===== src/rtl/ps2_pkg.sv =====
// Shared PS/2 scancodes, button indices, decoder state encoding and the default key map.
package ps2_pkg;

    localparam logic [7:0] PS2_EXT = 8'hE0;
    localparam logic [7:0] PS2_BRK = 8'hF0;

    localparam logic [7:0] KEY_P0_UP    = 8'h1D;
    localparam logic [7:0] KEY_P0_DOWN  = 8'h1B;
    localparam logic [7:0] KEY_P0_LEFT  = 8'h1C;
    localparam logic [7:0] KEY_P0_RIGHT = 8'h23;
    localparam logic [7:0] KEY_P0_FIRE  = 8'h29;
    localparam logic [7:0] KEY_P1_UP    = 8'h43;
    localparam logic [7:0] KEY_P1_DOWN  = 8'h42;
    localparam logic [7:0] KEY_P1_LEFT  = 8'h3B;
    localparam logic [7:0] KEY_P1_RIGHT = 8'h4B;
    localparam logic [7:0] KEY_P1_FIRE  = 8'h5A;

    localparam int unsigned BTN_UP    = 0;
    localparam int unsigned BTN_DOWN  = 1;
    localparam int unsigned BTN_LEFT  = 2;
    localparam int unsigned BTN_RIGHT = 3;
    localparam int unsigned BTN_FIRE  = 4;
    localparam int unsigned NUM_BTNS  = 5;

    localparam int unsigned KEY_W       = 9;
    localparam int unsigned DEF_PLAYERS = 2;
    localparam int unsigned DEF_MAP_W   = DEF_PLAYERS * NUM_BTNS * KEY_W;

    typedef enum logic [1:0] {
        ST_IDLE    = 2'd0,
        ST_EXT     = 2'd1,
        ST_BRK     = 2'd2,
        ST_EXT_BRK = 2'd3
    } dec_state_t;

    // Entry p*NUM_BTNS+b holds {ext,code} for player p, button b.
    function automatic logic [DEF_MAP_W-1:0] default_keymap();
        logic [DEF_MAP_W-1:0] km;
        km = '0;
        km[(0*NUM_BTNS + BTN_UP   )*KEY_W +: KEY_W] = {1'b0, KEY_P0_UP};
        km[(0*NUM_BTNS + BTN_DOWN )*KEY_W +: KEY_W] = {1'b0, KEY_P0_DOWN};
        km[(0*NUM_BTNS + BTN_LEFT )*KEY_W +: KEY_W] = {1'b0, KEY_P0_LEFT};
        km[(0*NUM_BTNS + BTN_RIGHT)*KEY_W +: KEY_W] = {1'b0, KEY_P0_RIGHT};
        km[(0*NUM_BTNS + BTN_FIRE )*KEY_W +: KEY_W] = {1'b0, KEY_P0_FIRE};
        km[(1*NUM_BTNS + BTN_UP   )*KEY_W +: KEY_W] = {1'b0, KEY_P1_UP};
        km[(1*NUM_BTNS + BTN_DOWN )*KEY_W +: KEY_W] = {1'b0, KEY_P1_DOWN};
        km[(1*NUM_BTNS + BTN_LEFT )*KEY_W +: KEY_W] = {1'b0, KEY_P1_LEFT};
        km[(1*NUM_BTNS + BTN_RIGHT)*KEY_W +: KEY_W] = {1'b0, KEY_P1_RIGHT};
        km[(1*NUM_BTNS + BTN_FIRE )*KEY_W +: KEY_W] = {1'b0, KEY_P1_FIRE};
        return km;
    endfunction

endpackage


===== src/rtl/ps2_rx_frame.sv =====
// PS/2 receiver: synchronises and filters kclk/kdata, deframes 11-bit frames,
// checks start/parity/stop and aborts stalled frames.
module ps2_rx_frame #(
    parameter int unsigned FILTER_LEN  = 8,
    parameter int unsigned TIMEOUT_CYC = 50000
) (
    input  logic       clk,
    input  logic       rst,
    input  logic       kclk,
    input  logic       kdata,
    output logic       byte_valid,
    output logic [7:0] byte_data,
    output logic       frame_err
);

    localparam int unsigned FW = $clog2(FILTER_LEN);
    localparam int unsigned TW = $clog2(TIMEOUT_CYC);

    // Index 0 is kclk, index 1 is kdata.
    logic [1:0]    sync1;
    logic [1:0]    sync2;
    logic [1:0]    filt;
    logic [FW-1:0] fcnt [2];
    logic          kclk_prev;
    logic          fall_c;
    logic [3:0]    bit_cnt;
    logic [9:0]    shreg;
    logic [TW-1:0] idle_cnt;

    // Filtered level only follows the synchronised input after FILTER_LEN agreeing samples.
    always_ff @(posedge clk) begin
        if (rst) begin
            sync1   <= '1;
            sync2   <= '1;
            filt    <= '1;
            fcnt[0] <= '0;
            fcnt[1] <= '0;
        end else begin
            sync1 <= {kdata, kclk};
            sync2 <= sync1;
            for (int i = 0; i < 2; i++) begin
                if (sync2[i] == filt[i]) begin
                    fcnt[i] <= '0;
                end else if (fcnt[i] == FW'(FILTER_LEN - 1)) begin
                    filt[i] <= sync2[i];
                    fcnt[i] <= '0;
                end else begin
                    fcnt[i] <= fcnt[i] + FW'(1);
                end
            end
        end
    end

    assign fall_c = kclk_prev & ~filt[0];

    // Shift register fills LSB-last, so after bit 9 shreg[0]=start, [8:1]=data, [9]=parity.
    always_ff @(posedge clk) begin
        if (rst) begin
            kclk_prev  <= 1'b1;
            bit_cnt    <= '0;
            shreg      <= '0;
            idle_cnt   <= '0;
            byte_valid <= 1'b0;
            byte_data  <= '0;
            frame_err  <= 1'b0;
        end else begin
            kclk_prev  <= filt[0];
            byte_valid <= 1'b0;
            frame_err  <= 1'b0;
            if (fall_c) begin
                idle_cnt <= '0;
                if (bit_cnt == 4'd10) begin
                    bit_cnt <= '0;
                    if (!shreg[0] && (^shreg[9:1]) && filt[1]) begin
                        byte_valid <= 1'b1;
                        byte_data  <= shreg[8:1];
                    end else begin
                        frame_err <= 1'b1;
                    end
                end else begin
                    shreg   <= {filt[1], shreg[9:1]};
                    bit_cnt <= bit_cnt + 4'd1;
                end
            end else if (bit_cnt != 4'd0) begin
                if (idle_cnt == TW'(TIMEOUT_CYC - 1)) begin
                    bit_cnt   <= '0;
                    idle_cnt  <= '0;
                    frame_err <= 1'b1;
                end else begin
                    idle_cnt <= idle_cnt + TW'(1);
                end
            end else begin
                idle_cnt <= '0;
            end
        end
    end

endmodule


===== src/rtl/ps2_key_mapper.sv =====
// PS/2 keyboard front end: decodes make/break/extended sequences and keeps a
// per-player held-button bitmap for the tank controllers.
module ps2_key_mapper
    import ps2_pkg::*;
#(
    parameter int unsigned NUM_PLAYERS = 2,
    parameter int unsigned FILTER_LEN  = 8,
    parameter int unsigned TIMEOUT_CYC = 50000,
    parameter logic [NUM_PLAYERS*NUM_BTNS*KEY_W-1:0] KEYMAP = default_keymap()
) (
    input  logic                         clk_50m,
    input  logic                         rst,
    input  logic                         kclk,
    input  logic                         kdata,
    input  logic                         clr_keys,
    output logic [NUM_PLAYERS*NUM_BTNS-1:0] btns,
    output logic                         key_event,
    output logic [8:0]                   key_code,
    output logic                         key_break,
    output logic                         frame_err
);

    localparam int unsigned NUM_KEYS = NUM_PLAYERS * NUM_BTNS;

    logic                byte_valid;
    logic [7:0]          byte_data;
    dec_state_t          state;
    dec_state_t          state_nxt;
    logic                ev_nxt;
    logic [8:0]          code_nxt;
    logic                brk_nxt;
    logic [NUM_KEYS-1:0] btns_nxt;

    ps2_rx_frame #(
        .FILTER_LEN (FILTER_LEN),
        .TIMEOUT_CYC(TIMEOUT_CYC)
    ) u_rx (
        .clk       (clk_50m),
        .rst       (rst),
        .kclk      (kclk),
        .kdata     (kdata),
        .byte_valid(byte_valid),
        .byte_data (byte_data),
        .frame_err (frame_err)
    );

    always_ff @(posedge clk_50m) begin
        if (rst) begin
            state     <= ST_IDLE;
            btns      <= '0;
            key_event <= 1'b0;
            key_code  <= '0;
            key_break <= 1'b0;
        end else begin
            state     <= state_nxt;
            btns      <= btns_nxt;
            key_event <= ev_nxt;
            if (ev_nxt) begin
                key_code  <= code_nxt;
                key_break <= brk_nxt;
            end
        end
    end

    // Prefix decoder; a receiver error always resynchronises to IDLE.
    always_comb begin
        state_nxt = state;
        ev_nxt    = 1'b0;
        code_nxt  = '0;
        brk_nxt   = 1'b0;
        if (frame_err) begin
            state_nxt = ST_IDLE;
        end else if (byte_valid) begin
            case (state)
                ST_IDLE: begin
                    if (byte_data == PS2_EXT) begin
                        state_nxt = ST_EXT;
                    end else if (byte_data == PS2_BRK) begin
                        state_nxt = ST_BRK;
                    end else begin
                        ev_nxt   = 1'b1;
                        code_nxt = {1'b0, byte_data};
                    end
                end
                ST_EXT: begin
                    if (byte_data == PS2_BRK) begin
                        state_nxt = ST_EXT_BRK;
                    end else if (byte_data != PS2_EXT) begin
                        ev_nxt    = 1'b1;
                        code_nxt  = {1'b1, byte_data};
                        state_nxt = ST_IDLE;
                    end
                end
                ST_BRK: begin
                    if (byte_data == PS2_EXT) begin
                        state_nxt = ST_IDLE;
                    end else if (byte_data != PS2_BRK) begin
                        ev_nxt    = 1'b1;
                        code_nxt  = {1'b0, byte_data};
                        brk_nxt   = 1'b1;
                        state_nxt = ST_IDLE;
                    end
                end
                ST_EXT_BRK: begin
                    state_nxt = ST_IDLE;
                    if (byte_data != PS2_EXT && byte_data != PS2_BRK) begin
                        ev_nxt   = 1'b1;
                        code_nxt = {1'b1, byte_data};
                        brk_nxt  = 1'b1;
                    end
                end
                default: state_nxt = ST_IDLE;
            endcase
        end
    end

    // Every matching map entry follows the event; clr_keys overrides any make.
    always_comb begin
        btns_nxt = btns;
        if (clr_keys) begin
            btns_nxt = '0;
        end else if (ev_nxt) begin
            for (int k = 0; k < NUM_KEYS; k++) begin
                if (KEYMAP[k*KEY_W +: KEY_W] == code_nxt) begin
                    btns_nxt[k] = ~brk_nxt;
                end
            end
        end
    end

endmodule


===== config.mk =====
export PLATFORM = asap7
export DESIGN_NAME = ps2_key_mapper
export DESIGN_NICKNAME = d
export VERILOG_FILES = /design/src/rtl/ps2_pkg.sv /design/src/rtl/ps2_rx_frame.sv /design/src/rtl/ps2_key_mapper.sv
export SDC_FILE = /design/constraint.sdc
export NUM_CORES = 1
export LEC_CHECK = 0
export BUFFER_PORTS_ARGS = -buffer_cell BUFx2_ASAP7_75t_R
export CAP_MARGIN = 20
export CORE_MARGIN = 2.5
export CORE_UTILIZATION = 31
export CORNER = TC
export CTS_CLUSTER_SIZE = 8
export DETAILED_ROUTE_END_ITERATION = 10
export PLACE_DENSITY = 0.61
export SYNTH_ARGS = -nofsm -noshare
export SYNTH_HDL_FRONTEND = slang
export SYNTH_HIERARCHICAL = 1
export SYNTH_MINIMUM_KEEP_SIZE = 0
export SYNTH_SLANG_ARGS = --single-unit

===== constraint.sdc =====
# times in ps, capacitances in fF
create_clock -name clk_50m -period 991 [get_ports clk_50m]
set_input_delay 247.75 -clock clk_50m [delete_from_list [all_inputs] [get_ports clk_50m]]
set_output_delay 247.75 -clock clk_50m [all_outputs]
set_load 5 [all_outputs]

==> results.py, run 1 <==
metrics = {
    "status": {
        "run_status": "completed",
    },
    "timing": {
        "min_period_ps": 447,
        "fmax_mhz": 2240,
        "fin_crit_sh_pct": 45.1,
        "max-slew-margin-rel_pct": 56.6,
        "fin_skew_ps": 4.09,
        "rsz0062_at_grt": "no",
        "hold_viol_final": 0,
        "slew_viol_final": 0,
        "fin_ws_ps": 544,
        "finalSetupViolCount": 0,
        "worst_pin_slew_ps": 139,
        "finalSetupTns_ps": 0,
    },
    "finish": {
        "fillers": 760,
        "seqCellArea_sq_um": 22.2,
        "n_antenna_cell": 0,
        "utilization_pct": 35.6,
        "drive_gt1_share_pct": 31.1,
        "stdcell_area_sq_um": 58.0,
        "layout_commonest_cell": "DFFHQNx1",
        "most-common-layout-cells": "DFFHQNx1, INVx1, NAND2x1, OA211x2, BUFx2",
        "syn_to_final_growth_pct": 11.9,
        "multi_input_area_sq_um": 25.4,
        "nets": 421,
    },
    "synthesis": {
        "syn_inst": 395,
        "synth_fp_nets": 400,
        "ys_ff_latch": 76,
        "yosys_warnings": 33,
        "ys_types": 35,
        "seq_area_frac_synth_pct": 42.7,
        "async_flop_share_pct": 0,
        "synth_flop_cell": "DFFHQNx1",
        "synthTopCellsByArea": "DFFHQNx1, NAND2x1, OA211x2, INVx1, AND3x1",
        "synthDominantCellAreaShare_pct": 42.7,
        "yosysTopAreaCell": "DFFHQNx1",
        "syn_avg_cell_area_sq_um": 0.131,
        "syn_area_sq_um": 51.9,
    },
    "floorplanning": {
        "die_w_microns": 17.9,
        "io_pins": 27,
        "die_h_microns": 17.9,
        "initial_core_util_pct": 31.8,
        "fp-row-count": 47,
        "fp.coreArea_sq_um": 163,
        "dieArea_sq_um": 322,
    },
    "route": {
        "drc": 0,
        "wl_per_cell_microns": 1.62,
        "vias_per_cell": 6.29,
        "m4_length_microns": 45,
        "drtAntennaViolNets": 0,
        "drt-initial-drc-count": 95,
        "top_layer": "M5",
        "wl_m2_microns": 389,
        "wl_microns": 836,
        "num_vias": 3241,
        "m3_length_microns": 377,
        "drtPass1Iterations": 4,
    },
    "clock_tree": {
        "clk_latency_ps": 64,
        "cts.sinks": 76,
        "clk_pin_slew_ps": 25,
        "cts_buffers": 9,
        "clockBufferDepth": 2,
        "cts.repair.resized": 0,
        "tritoncts": "done",
        "root_buffer": "BUFx4",
        "post-cts-setup-buffers": 0,
        "cts-htree-levels": 3,
        "ctsHoldBuffers": 0,
    },
    "setup_path": {
        "cp_cell_sequence": "INVx1 > BUFx2",
        "crit_path_start_kind": "flip-flop",
        "crit_path_top_delay_cell": "DFFHQNx1",
        "endpoint_kind": "output port",
        "path_class": "flip-flop to output port",
        "arrival_ps": 199,
        "cp_num_buf_inv": 2,
        "critical_path.startpoint": "u_rx/frame_err",
        "cp.required_ps": 743,
        "path_max_fanout": 11,
        "critPathTopFamily": "buffers and inverters",
        "reg2reg_from": "u_rx/idle_cnt[0]",
        "slowest_delay_ps": 51,
    },
    "min_path": {
        "hold_start": "u_rx/sync1[1]",
        "hold_class": "flip-flop to flip-flop",
    },
    "power_and_ir_drop": {
        "p_seq_share_pct": 48.8,
        "switchingPower_uw": 35.0,
        "switching_share_pct": 18.9,
        "p_comb_share_pct": 1.2,
        "p_int_uw": 150,
        "clock_power_share_pct": 49.9,
        "powerDensity_nw_per_um2": 3200,
        "ir_worst_vdd_mv": 0.822,
        "leakage_nw": 55.3,
    },
    "global_route": {
        "grt_pass1_vias": 2917,
        "gr-total-overflow": 0,
        "grtUsageTotal_pct": 3.21,
        "grt_pass1_wl_mm": 1.36,
        "grt_max_degree": 25,
    },
    "place": {
        "dp_slack_ps": 504,
        "place_hpwl_microns": 617,
        "io_buffers": 26,
        "routabilityCongestion": 0.514,
        "placed_cell_area_sq_um": 55.1,
    },
    "flow_run": {
        "max-cap-violations": 0,
    },
}
==> worst register-to-register path, stage delays in order (launching register included) <==
cell and delay, ps:
DFFHQNx1 70, OR5x1 69, OR5x1 65, OR3x1 47
OR4x1 47, XOR2x2 37, AND2x2 19
==> per-stage QoR <==
| step | power [mW] | hold slack [ps] | std cells |
|---|---|---|---|
| 2_1_floorplan | 0.0963 | 45.7 | 395 |
| 3_3_place_gp | 0.0968 | 46.6 | 499 |
| 3_5_place_dp | 0.0968 | 46.2 | 499 |
| 4_1_cts | 0.187 | 44.0 | 515 |
| 5_1_grt | 0.189 | 46.0 | 515 |
| 6_report | 0.185 | 42.6 | 515 |
==> final timing paths <==
kind | endpoint | slack, ps | cells past startpoint
worst max-delay path | frame_err | 544 | 2
worst min-delay path | u_rx/sync2[1] | 43 | 1
worst max register to register | u_rx/idle_cnt[15] | 625 | 6
worst min register to register | u_rx/sync2[1] | 43 | 1
==> kinds of logic after synthesis <==
logic type	synth area share (%)
buffers and inverters	8.29
AND/OR/NAND/NOR	29.2
XOR/XNOR	4.64
flip-flops	42.7
AO/OA/AOI/OAI	15.1
==> flip-flops by register name, summed over array words and instances (netlist names), 2 cells and up <==
name / flops
u_rx/bit_cnt: 4
btns: 10
u_rx/sync1: 2
u_rx/sync2: 2
u_rx/byte_data: 8
u_rx/fcnt: 6
u_rx/filt: 2
state: 2
key_code: 9
u_rx/idle_cnt: 16
u_rx/shreg: 10
==> synthesized netlist by cell type (2+ instances only) <==
cell type	count
AO21x1	6
OR5x1	9
AOI21x1	2
DFFHQNx1	76
NOR2x1	9
NOR3x1	3
INVx1	62
AND5x1	2
BUFx6f	2
INVx2	2
AOI221x1	8
NAND2x2	2
XOR2x2	7
OR2x2	11
NAND2x1	44
OR4x1	15
BUFx3	2
OA21x2	8
AND2x2	19
XNOR2x2	8
OR3x1	17
BUFx2	11
AND3x1	25
OA211x2	27
OAI21x1	8
==> power by group through the flow <==
stage	logic (mW)	clock network (mW)	registers [mW]
after floorplan	0.00184	0	0.0945
after global placement	0.00229	0	0.0945
after detailed placement	0.00230	0	0.0945
after CTS	0.00231	0.0938	0.0906
after global routing	0.00242	0.0965	0.0906
final	0.00227	0.0926	0.0906
==> layer usage <==
layer | global-route usage, % | up-vias
M4 | 1.04 | 25
M5 | 1.33 | 0
M2 | 7.57 | 1726
M1 | - | 1371
M6 | 0 | 0
M7 | 0 | -
M3 | 5.73 | 119
==> area by class of cell <==
cell class,instances,area share [%]
clock inverter,1,0.126
sequential,76,38.2
tap,94,4.72
clock buffer,15,4.90
multi-input combinational,238,43.8
inverter,65,5.03
timing repair buffer,26,3.27
No activity file was read; power rests on OpenSTA's default activity.
==> run 2: changes to the inputs <==
Clock period 991 ps to 460 ps, I/O delays scaled along.
==> run 2 against run 1 <==
- hold slack gained 3.2 ps
- die area is the same
- combinational power grew 120%
- routed wire length shrank 1.7%
- non-clock buffer count grew 1
- critical path type is now flip-flop to flip-flop
- largest cell class unchanged
- highest routed layer unchanged
==> results.py, run 2 (synthesis gave the netlist of run 1 again) <==
metrics = {
    "status": {
        "run_status": "completed",
    },
    "timing": {
        "min_period_ps": 360,
        "max-slew-margin-rel_pct": 60.3,
        "worst_pin_slew_ps": 127,
        "fin_crit_sh_pct": 78.3,
        "holdWs_ps": 45.9,
        "rsz0062_at_grt": "no",
        "fmax_mhz": 2780,
        "fin_ws_ps": 100,
        "finalSetupViolCount": 0,
        "fin_skew_ps": 4.18,
        "hold_viol_final": 0,
        "slew_viol_final": 0,
        "finalSetupTns_ps": 0,
    },
    "clock_tree": {
        "cts-htree-levels": 3,
        "clk_latency_ps": 64,
        "tritoncts": "done",
        "clockBufferDepth": 2,
        "cts_buffers": 9,
        "clk_pin_slew_ps": 23,
        "root_buffer": "BUFx4",
        "post-cts-setup-buffers": 0,
        "cts.sinks": 76,
        "cts.repair.resized": 0,
        "ctsHoldBuffers": 0,
    },
    "place": {
        "routabilityCongestion": 0.509,
        "dp_slack_ps": 98.5,
        "io_buffers": 26,
        "place_hpwl_microns": 621,
    },
    "finish": {
        "layout_commonest_cell": "DFFHQNx1",
        "n_antenna_cell": 0,
        "drive_gt1_share_pct": 31.3,
        "syn_to_final_growth_pct": 11.0,
        "largest-register": "u_rx/idle_cnt",
        "top_regs": "u_rx/idle_cnt x16, btns x10, u_rx/shreg x10",
        "largest_register_ffs": 16,
        "nets": 422,
        "seqCellArea_sq_um": 22.2,
        "multi_input_area_sq_um": 25.4,
        "most-common-layout-cells": "DFFHQNx1, INVx1, NAND2x1, OA211x2, BUFx2",
        "fillers": 792,
    },
    "route": {
        "wl_per_cell_microns": 1.59,
        "drc": 0,
        "drt-initial-drc-count": 129,
        "wl_m2_microns": 368,
        "drtAntennaViolNets": 0,
        "top_layer": "M5",
        "vias_per_cell": 6.25,
        "wl_microns": 822,
        "m3_length_microns": 376,
        "m4_length_microns": 54,
        "drtPass1Iterations": 3,
        "num_vias": 3223,
    },
    "floorplanning": {
        "initial_core_util_pct": 31.8,
        "die_w_microns": 17.9,
        "fp-row-count": 47,
        "die_h_microns": 17.9,
        "dieArea_sq_um": 322,
        "fp.coreArea_sq_um": 163,
        "io_pins": 27,
    },
    "setup_path": {
        "arrival_ps": 413,
        "crit_path_start_kind": "flip-flop",
        "path_class": "flip-flop to flip-flop",
        "endpoint_kind": "flip-flop",
        "path_max_fanout": 5,
        "cp.required_ps": 513,
    },
    "min_path": {
        "hold_class": "flip-flop to flip-flop",
    },
    "flow_run": {
        "max-cap-violations": 0,
    },
    "power_and_ir_drop": {
        "ir_worst_vdd_mv": 1.83,
        "leakage_nw": 54.4,
        "powerDensity_nw_per_um2": 6350,
    },
    "global_route": {
        "grt_pass1_wl_mm": 1.37,
        "grt_pass1_vias": 2989,
        "gr-total-overflow": 0,
        "grtUsageTotal_pct": 3.24,
        "grt_max_degree": 22,
    },
}
## run 2: changes by cell type in the layout (fill, tap and decap cells not counted)
cell    delta
BUFx10     +1
BUFx24     -2
BUFx3      +1
INVx6      +1
## run 2: area by class of cell
class	instances	share of cell area, %
inverters	65	5.07
multi-input cells	238	44.1
clock inverters	2	0.329
repair buffers	27	3.44
flip-flops and latches	76	38.5
well taps	94	4.76
clock buffers	14	3.77
## run 2: path summary, 6_finish.rpt
kind	slack [ps]	start	cells past startpoint	to
max	100	u_rx/idle_cnt[0]	6	u_rx/idle_cnt[15]
min	46	u_rx/sync1[0]	1	u_rx/sync2[0]
max reg2reg	100	u_rx/idle_cnt[0]	6	u_rx/idle_cnt[15]
min reg2reg	46	u_rx/sync1[0]	1	u_rx/sync2[0]
## run 2: metal layers
| layer | vias to the layer above | GRT usage (%) |
|---|---|---|
| M7 | - | 0 |
| M4 | 19 | 1.41 |
| M6 | 0 | 0 |
| M5 | 0 | 1.08 |
| M3 | 110 | 5.95 |
| M2 | 1721 | 7.40 |
| M1 | 1373 | - |
## run 2: power breakdown
part           switching (mW)  leakage, nW  internal [mW]
sequential           0.000456         16.6          0.195
combinational         0.00333         34.6        0.00168
clock                  0.0700         3.25         0.0953
total                  0.0738         54.4          0.292
## run 2: critical path, cell delays in order (launching register included)
cell,delay [ps]
DFFHQNx1,69
OR5x1,69
OR5x1,63
OR3x1,45
OR4x1,47
XOR2x2,36
AND2x2,19
## run 2: stage by stage
step                utilization (%)  std cells  area (sq um)  power (mW)
detailed placement             33.8        500          55.2       0.209
global route                   35.3        516          57.6       0.374
floorplan                         -        395          51.9       0.207
finish                         35.3        516          57.6       0.365
CTS                            35.3        516          57.6       0.369
global placement               33.8        500          55.2       0.209
==> run 3: changes to the inputs <==
Settings changed: ABC_AREA set to 1, PLACE_DENSITY 0.61 to 0.6.
Clock period 460 ps to 349 ps, I/O delays scaled along.
==> run 3 against run 2 <==
- die area rose by 12%
- combinational power rose by 120%
- sequential power rose by 32%
- flip-flop and latch count did not move
- sequential share of layout area fell by 5.4 points
- maximum frequency rose by 13%
- critical path depth rose by 5
- first-iteration DRC count fell by 68%
- non-clock buffer count rose by 8
- register-to-register slack got worse by 68 ps
- hold slack got worse by 2.0 ps
- clock power rose by 22%
==> results.py, run 3 <==
metrics = {
    "finish": {
        "syn_to_final_growth_pct": 10.4,
        "top_regs": "u_rx/idle_cnt x16, btns x10, u_rx/shreg x10",
        "layout_commonest_cell": "INVx1",
        "largest-register": "u_rx/idle_cnt",
        "n_antenna_cell": 0,
        "largest_register_ffs": 16,
        "fillers": 910,
        "nets": 528,
        "most-common-layout-cells": "INVx1, DFFHQNx1, NAND2x1, NOR2x1, OAI21x1",
        "drive_gt1_share_pct": 26.5,
        "utilization_pct": 34.9,
    },
    "synthesis": {
        "synth_fp_nets": 496,
        "synthDominantCellAreaShare_pct": 36.6,
        "ys_ff_latch": 76,
        "yosysMostFrequentCell": "INVx1",
        "synth_compound_area_share_pct": 17.8,
        "synth_comb_area_leader": "simple AND/OR/NAND/NOR gates",
        "synthSimpleGateAreaFrac_pct": 33.8,
        "synth_common_cells": "INVx1, DFFHQNx1, NAND2x1, NOR2x1, OAI21x1",
        "synthTopCellsByArea": "DFFHQNx1, NAND2x1, INVx1, NOR2x1, OAI21x1",
        "synth_flop_cell": "DFFHQNx1",
        "yosys.area_share.xor_xnor_pct": 2.48,
        "ys_types": 31,
        "async_flop_share_pct": 0,
        "syn_area_sq_um": 60.6,
        "yosys_warnings": 33,
        "seq_area_frac_synth_pct": 36.6,
        "syn_avg_cell_area_sq_um": 0.123,
        "syn_inst": 491,
        "synth_fa_ha_area_share_pct": 0,
        "yosysTopAreaCell": "DFFHQNx1",
    },
    "floorplanning": {
        "fp-row-count": 51,
        "io_pins": 27,
        "initial_core_util_pct": 31.6,
        "dieArea_sq_um": 360,
        "fp.coreArea_sq_um": 192,
        "die_w_microns": 19.0,
        "die_h_microns": 19.0,
    },
    "timing": {
        "rsz0062_at_grt": "no",
        "min_period_ps": 317,
        "slew_viol_final": 0,
        "fmax_mhz": 3150,
        "fin_crit_sh_pct": 91.0,
        "finalSetupTns_ps": 0,
        "worst_pin_slew_ps": 96.1,
        "holdWs_ps": 43.9,
        "hold_viol_final": 0,
        "max-slew-margin-rel_pct": 70.0,
        "finalSetupViolCount": 0,
        "fin_skew_ps": 4.90,
    },
    "clock_tree": {
        "tritoncts": "done",
        "cts_buffers": 9,
        "cts.repair.resized": 0,
        "clk_pin_slew_ps": 23,
        "cts.sinks": 76,
        "ctsHoldBuffers": 0,
        "post-cts-setup-buffers": 0,
        "root_buffer": "BUFx4",
        "clk_latency_ps": 65,
        "clockBufferDepth": 2,
        "cts-htree-levels": 3,
    },
    "place": {
        "routabilityCongestion": 0.519,
        "place_hpwl_microns": 774,
        "io_buffers": 26,
    },
    "global_route": {
        "grt_pass1_vias": 3564,
        "gr-total-overflow": 0,
        "grt_pass1_wl_mm": 1.66,
        "grt_max_degree": 18,
        "grtUsageTotal_pct": 3.45,
    },
    "setup_path": {
        "endpoint_kind": "flip-flop",
        "crit_path_start_kind": "flip-flop",
        "cp.required_ps": 398,
        "arrival_ps": 367,
        "path_max_fanout": 8,
        "path_class": "flip-flop to flip-flop",
    },
    "route": {
        "wl_per_cell_microns": 1.53,
        "wl_microns": 961,
        "drtAntennaViolNets": 0,
        "vias_per_cell": 5.77,
        "num_vias": 3632,
        "drc": 0,
        "drt-initial-drc-count": 41,
        "drtPass1Iterations": 2,
    },
    "power_and_ir_drop": {
        "ir_worst_vdd_mv": 2.58,
        "leakage_nw": 63.3,
        "powerDensity_nw_per_um2": 7030,
    },
    "min_path": {
        "hold_class": "primary input to flip-flop",
    },
    "flow_run": {
        "max-cap-violations": 0,
    },
    "status": {
        "run_status": "completed",
    },
}
## run 3: cell type report
| class | instances | area (sq um) | share of cell area (%) |
|---|---|---|---|
| clock buffer | 15 | 2.07 | 3.10 |
| clock inverter | 1 | 0.0729 | 0.109 |
| inverter | 92 | 4.10 | 6.13 |
| multi-input combinational | 309 | 32.8 | 49.0 |
| sequential | 76 | 22.2 | 33.1 |
| tap | 102 | 2.97 | 4.45 |
| timing repair buffer | 35 | 2.74 | 4.10 |
## run 3: stage by stage
step	setup WS, ps	cells	cell area (sq um)	total power [mW]
6_report	31.5	630	66.9	0.470
5_1_grt	14.2	630	66.9	0.484
3_5_place_dp	32.5	614	64.7	0.280
3_3_place_gp	34.9	614	64.7	0.280
4_1_cts	32.0	630	66.9	0.475
2_1_floorplan	58.0	491	60.6	0.277
## run 3: where the power goes
part | switching [mW] | total [mW] | internal [mW]
combinational | 0.00773 | 0.0113 | 0.00350
clock | 0.0892 | 0.202 | 0.113
sequential | 0.000521 | 0.257 | 0.257
total | 0.0974 | 0.470 | 0.373
## run 3: final timing paths
path	start	end	slack (ps)	cells after the start
worst max-delay path	u_rx/frame_err	btns[8]	32	11
worst min-delay path	kdata	u_rx/sync1[1]	44	2
worst max register to register	u_rx/frame_err	btns[8]	32	11
worst min register to register	u_rx/sync1[1]	u_rx/sync2[1]	46	1
## run 3: layer usage
| metal | vias up | GRT usage [%] | wire length [microns] |
|---|---|---|---|
| M1 | 1595 | - | - |
| M2 | 1927 | 7.81 | 426 |
| M3 | 96 | 6.71 | 469 |
| M4 | 14 | 1.44 | 50 |
| M5 | 0 | 0.761 | 15 |
| M6 | 0 | 0 | 0 |
| M7 | - | 0 | 0 |
## run 3: worst max-delay path, stage by stage (launching register included)
cell,delay (ps)
DFFHQNx1,50
INVx1,24
INVx2,14
NAND2x1,47
NOR2x1,37
NAND2x1,27
NOR2x1,18
NAND2x1,20
INVx2,23
NAND2x1,17
NAND2x1,12
AOI21x1,12
## run 3: cells by family after synthesis
group / after synthesis
AND/OR/NAND/NOR: 200
flip-flops: 76
XOR/XNOR: 9
buffers and inverters: 106
AO/OA/AOI/OAI: 100
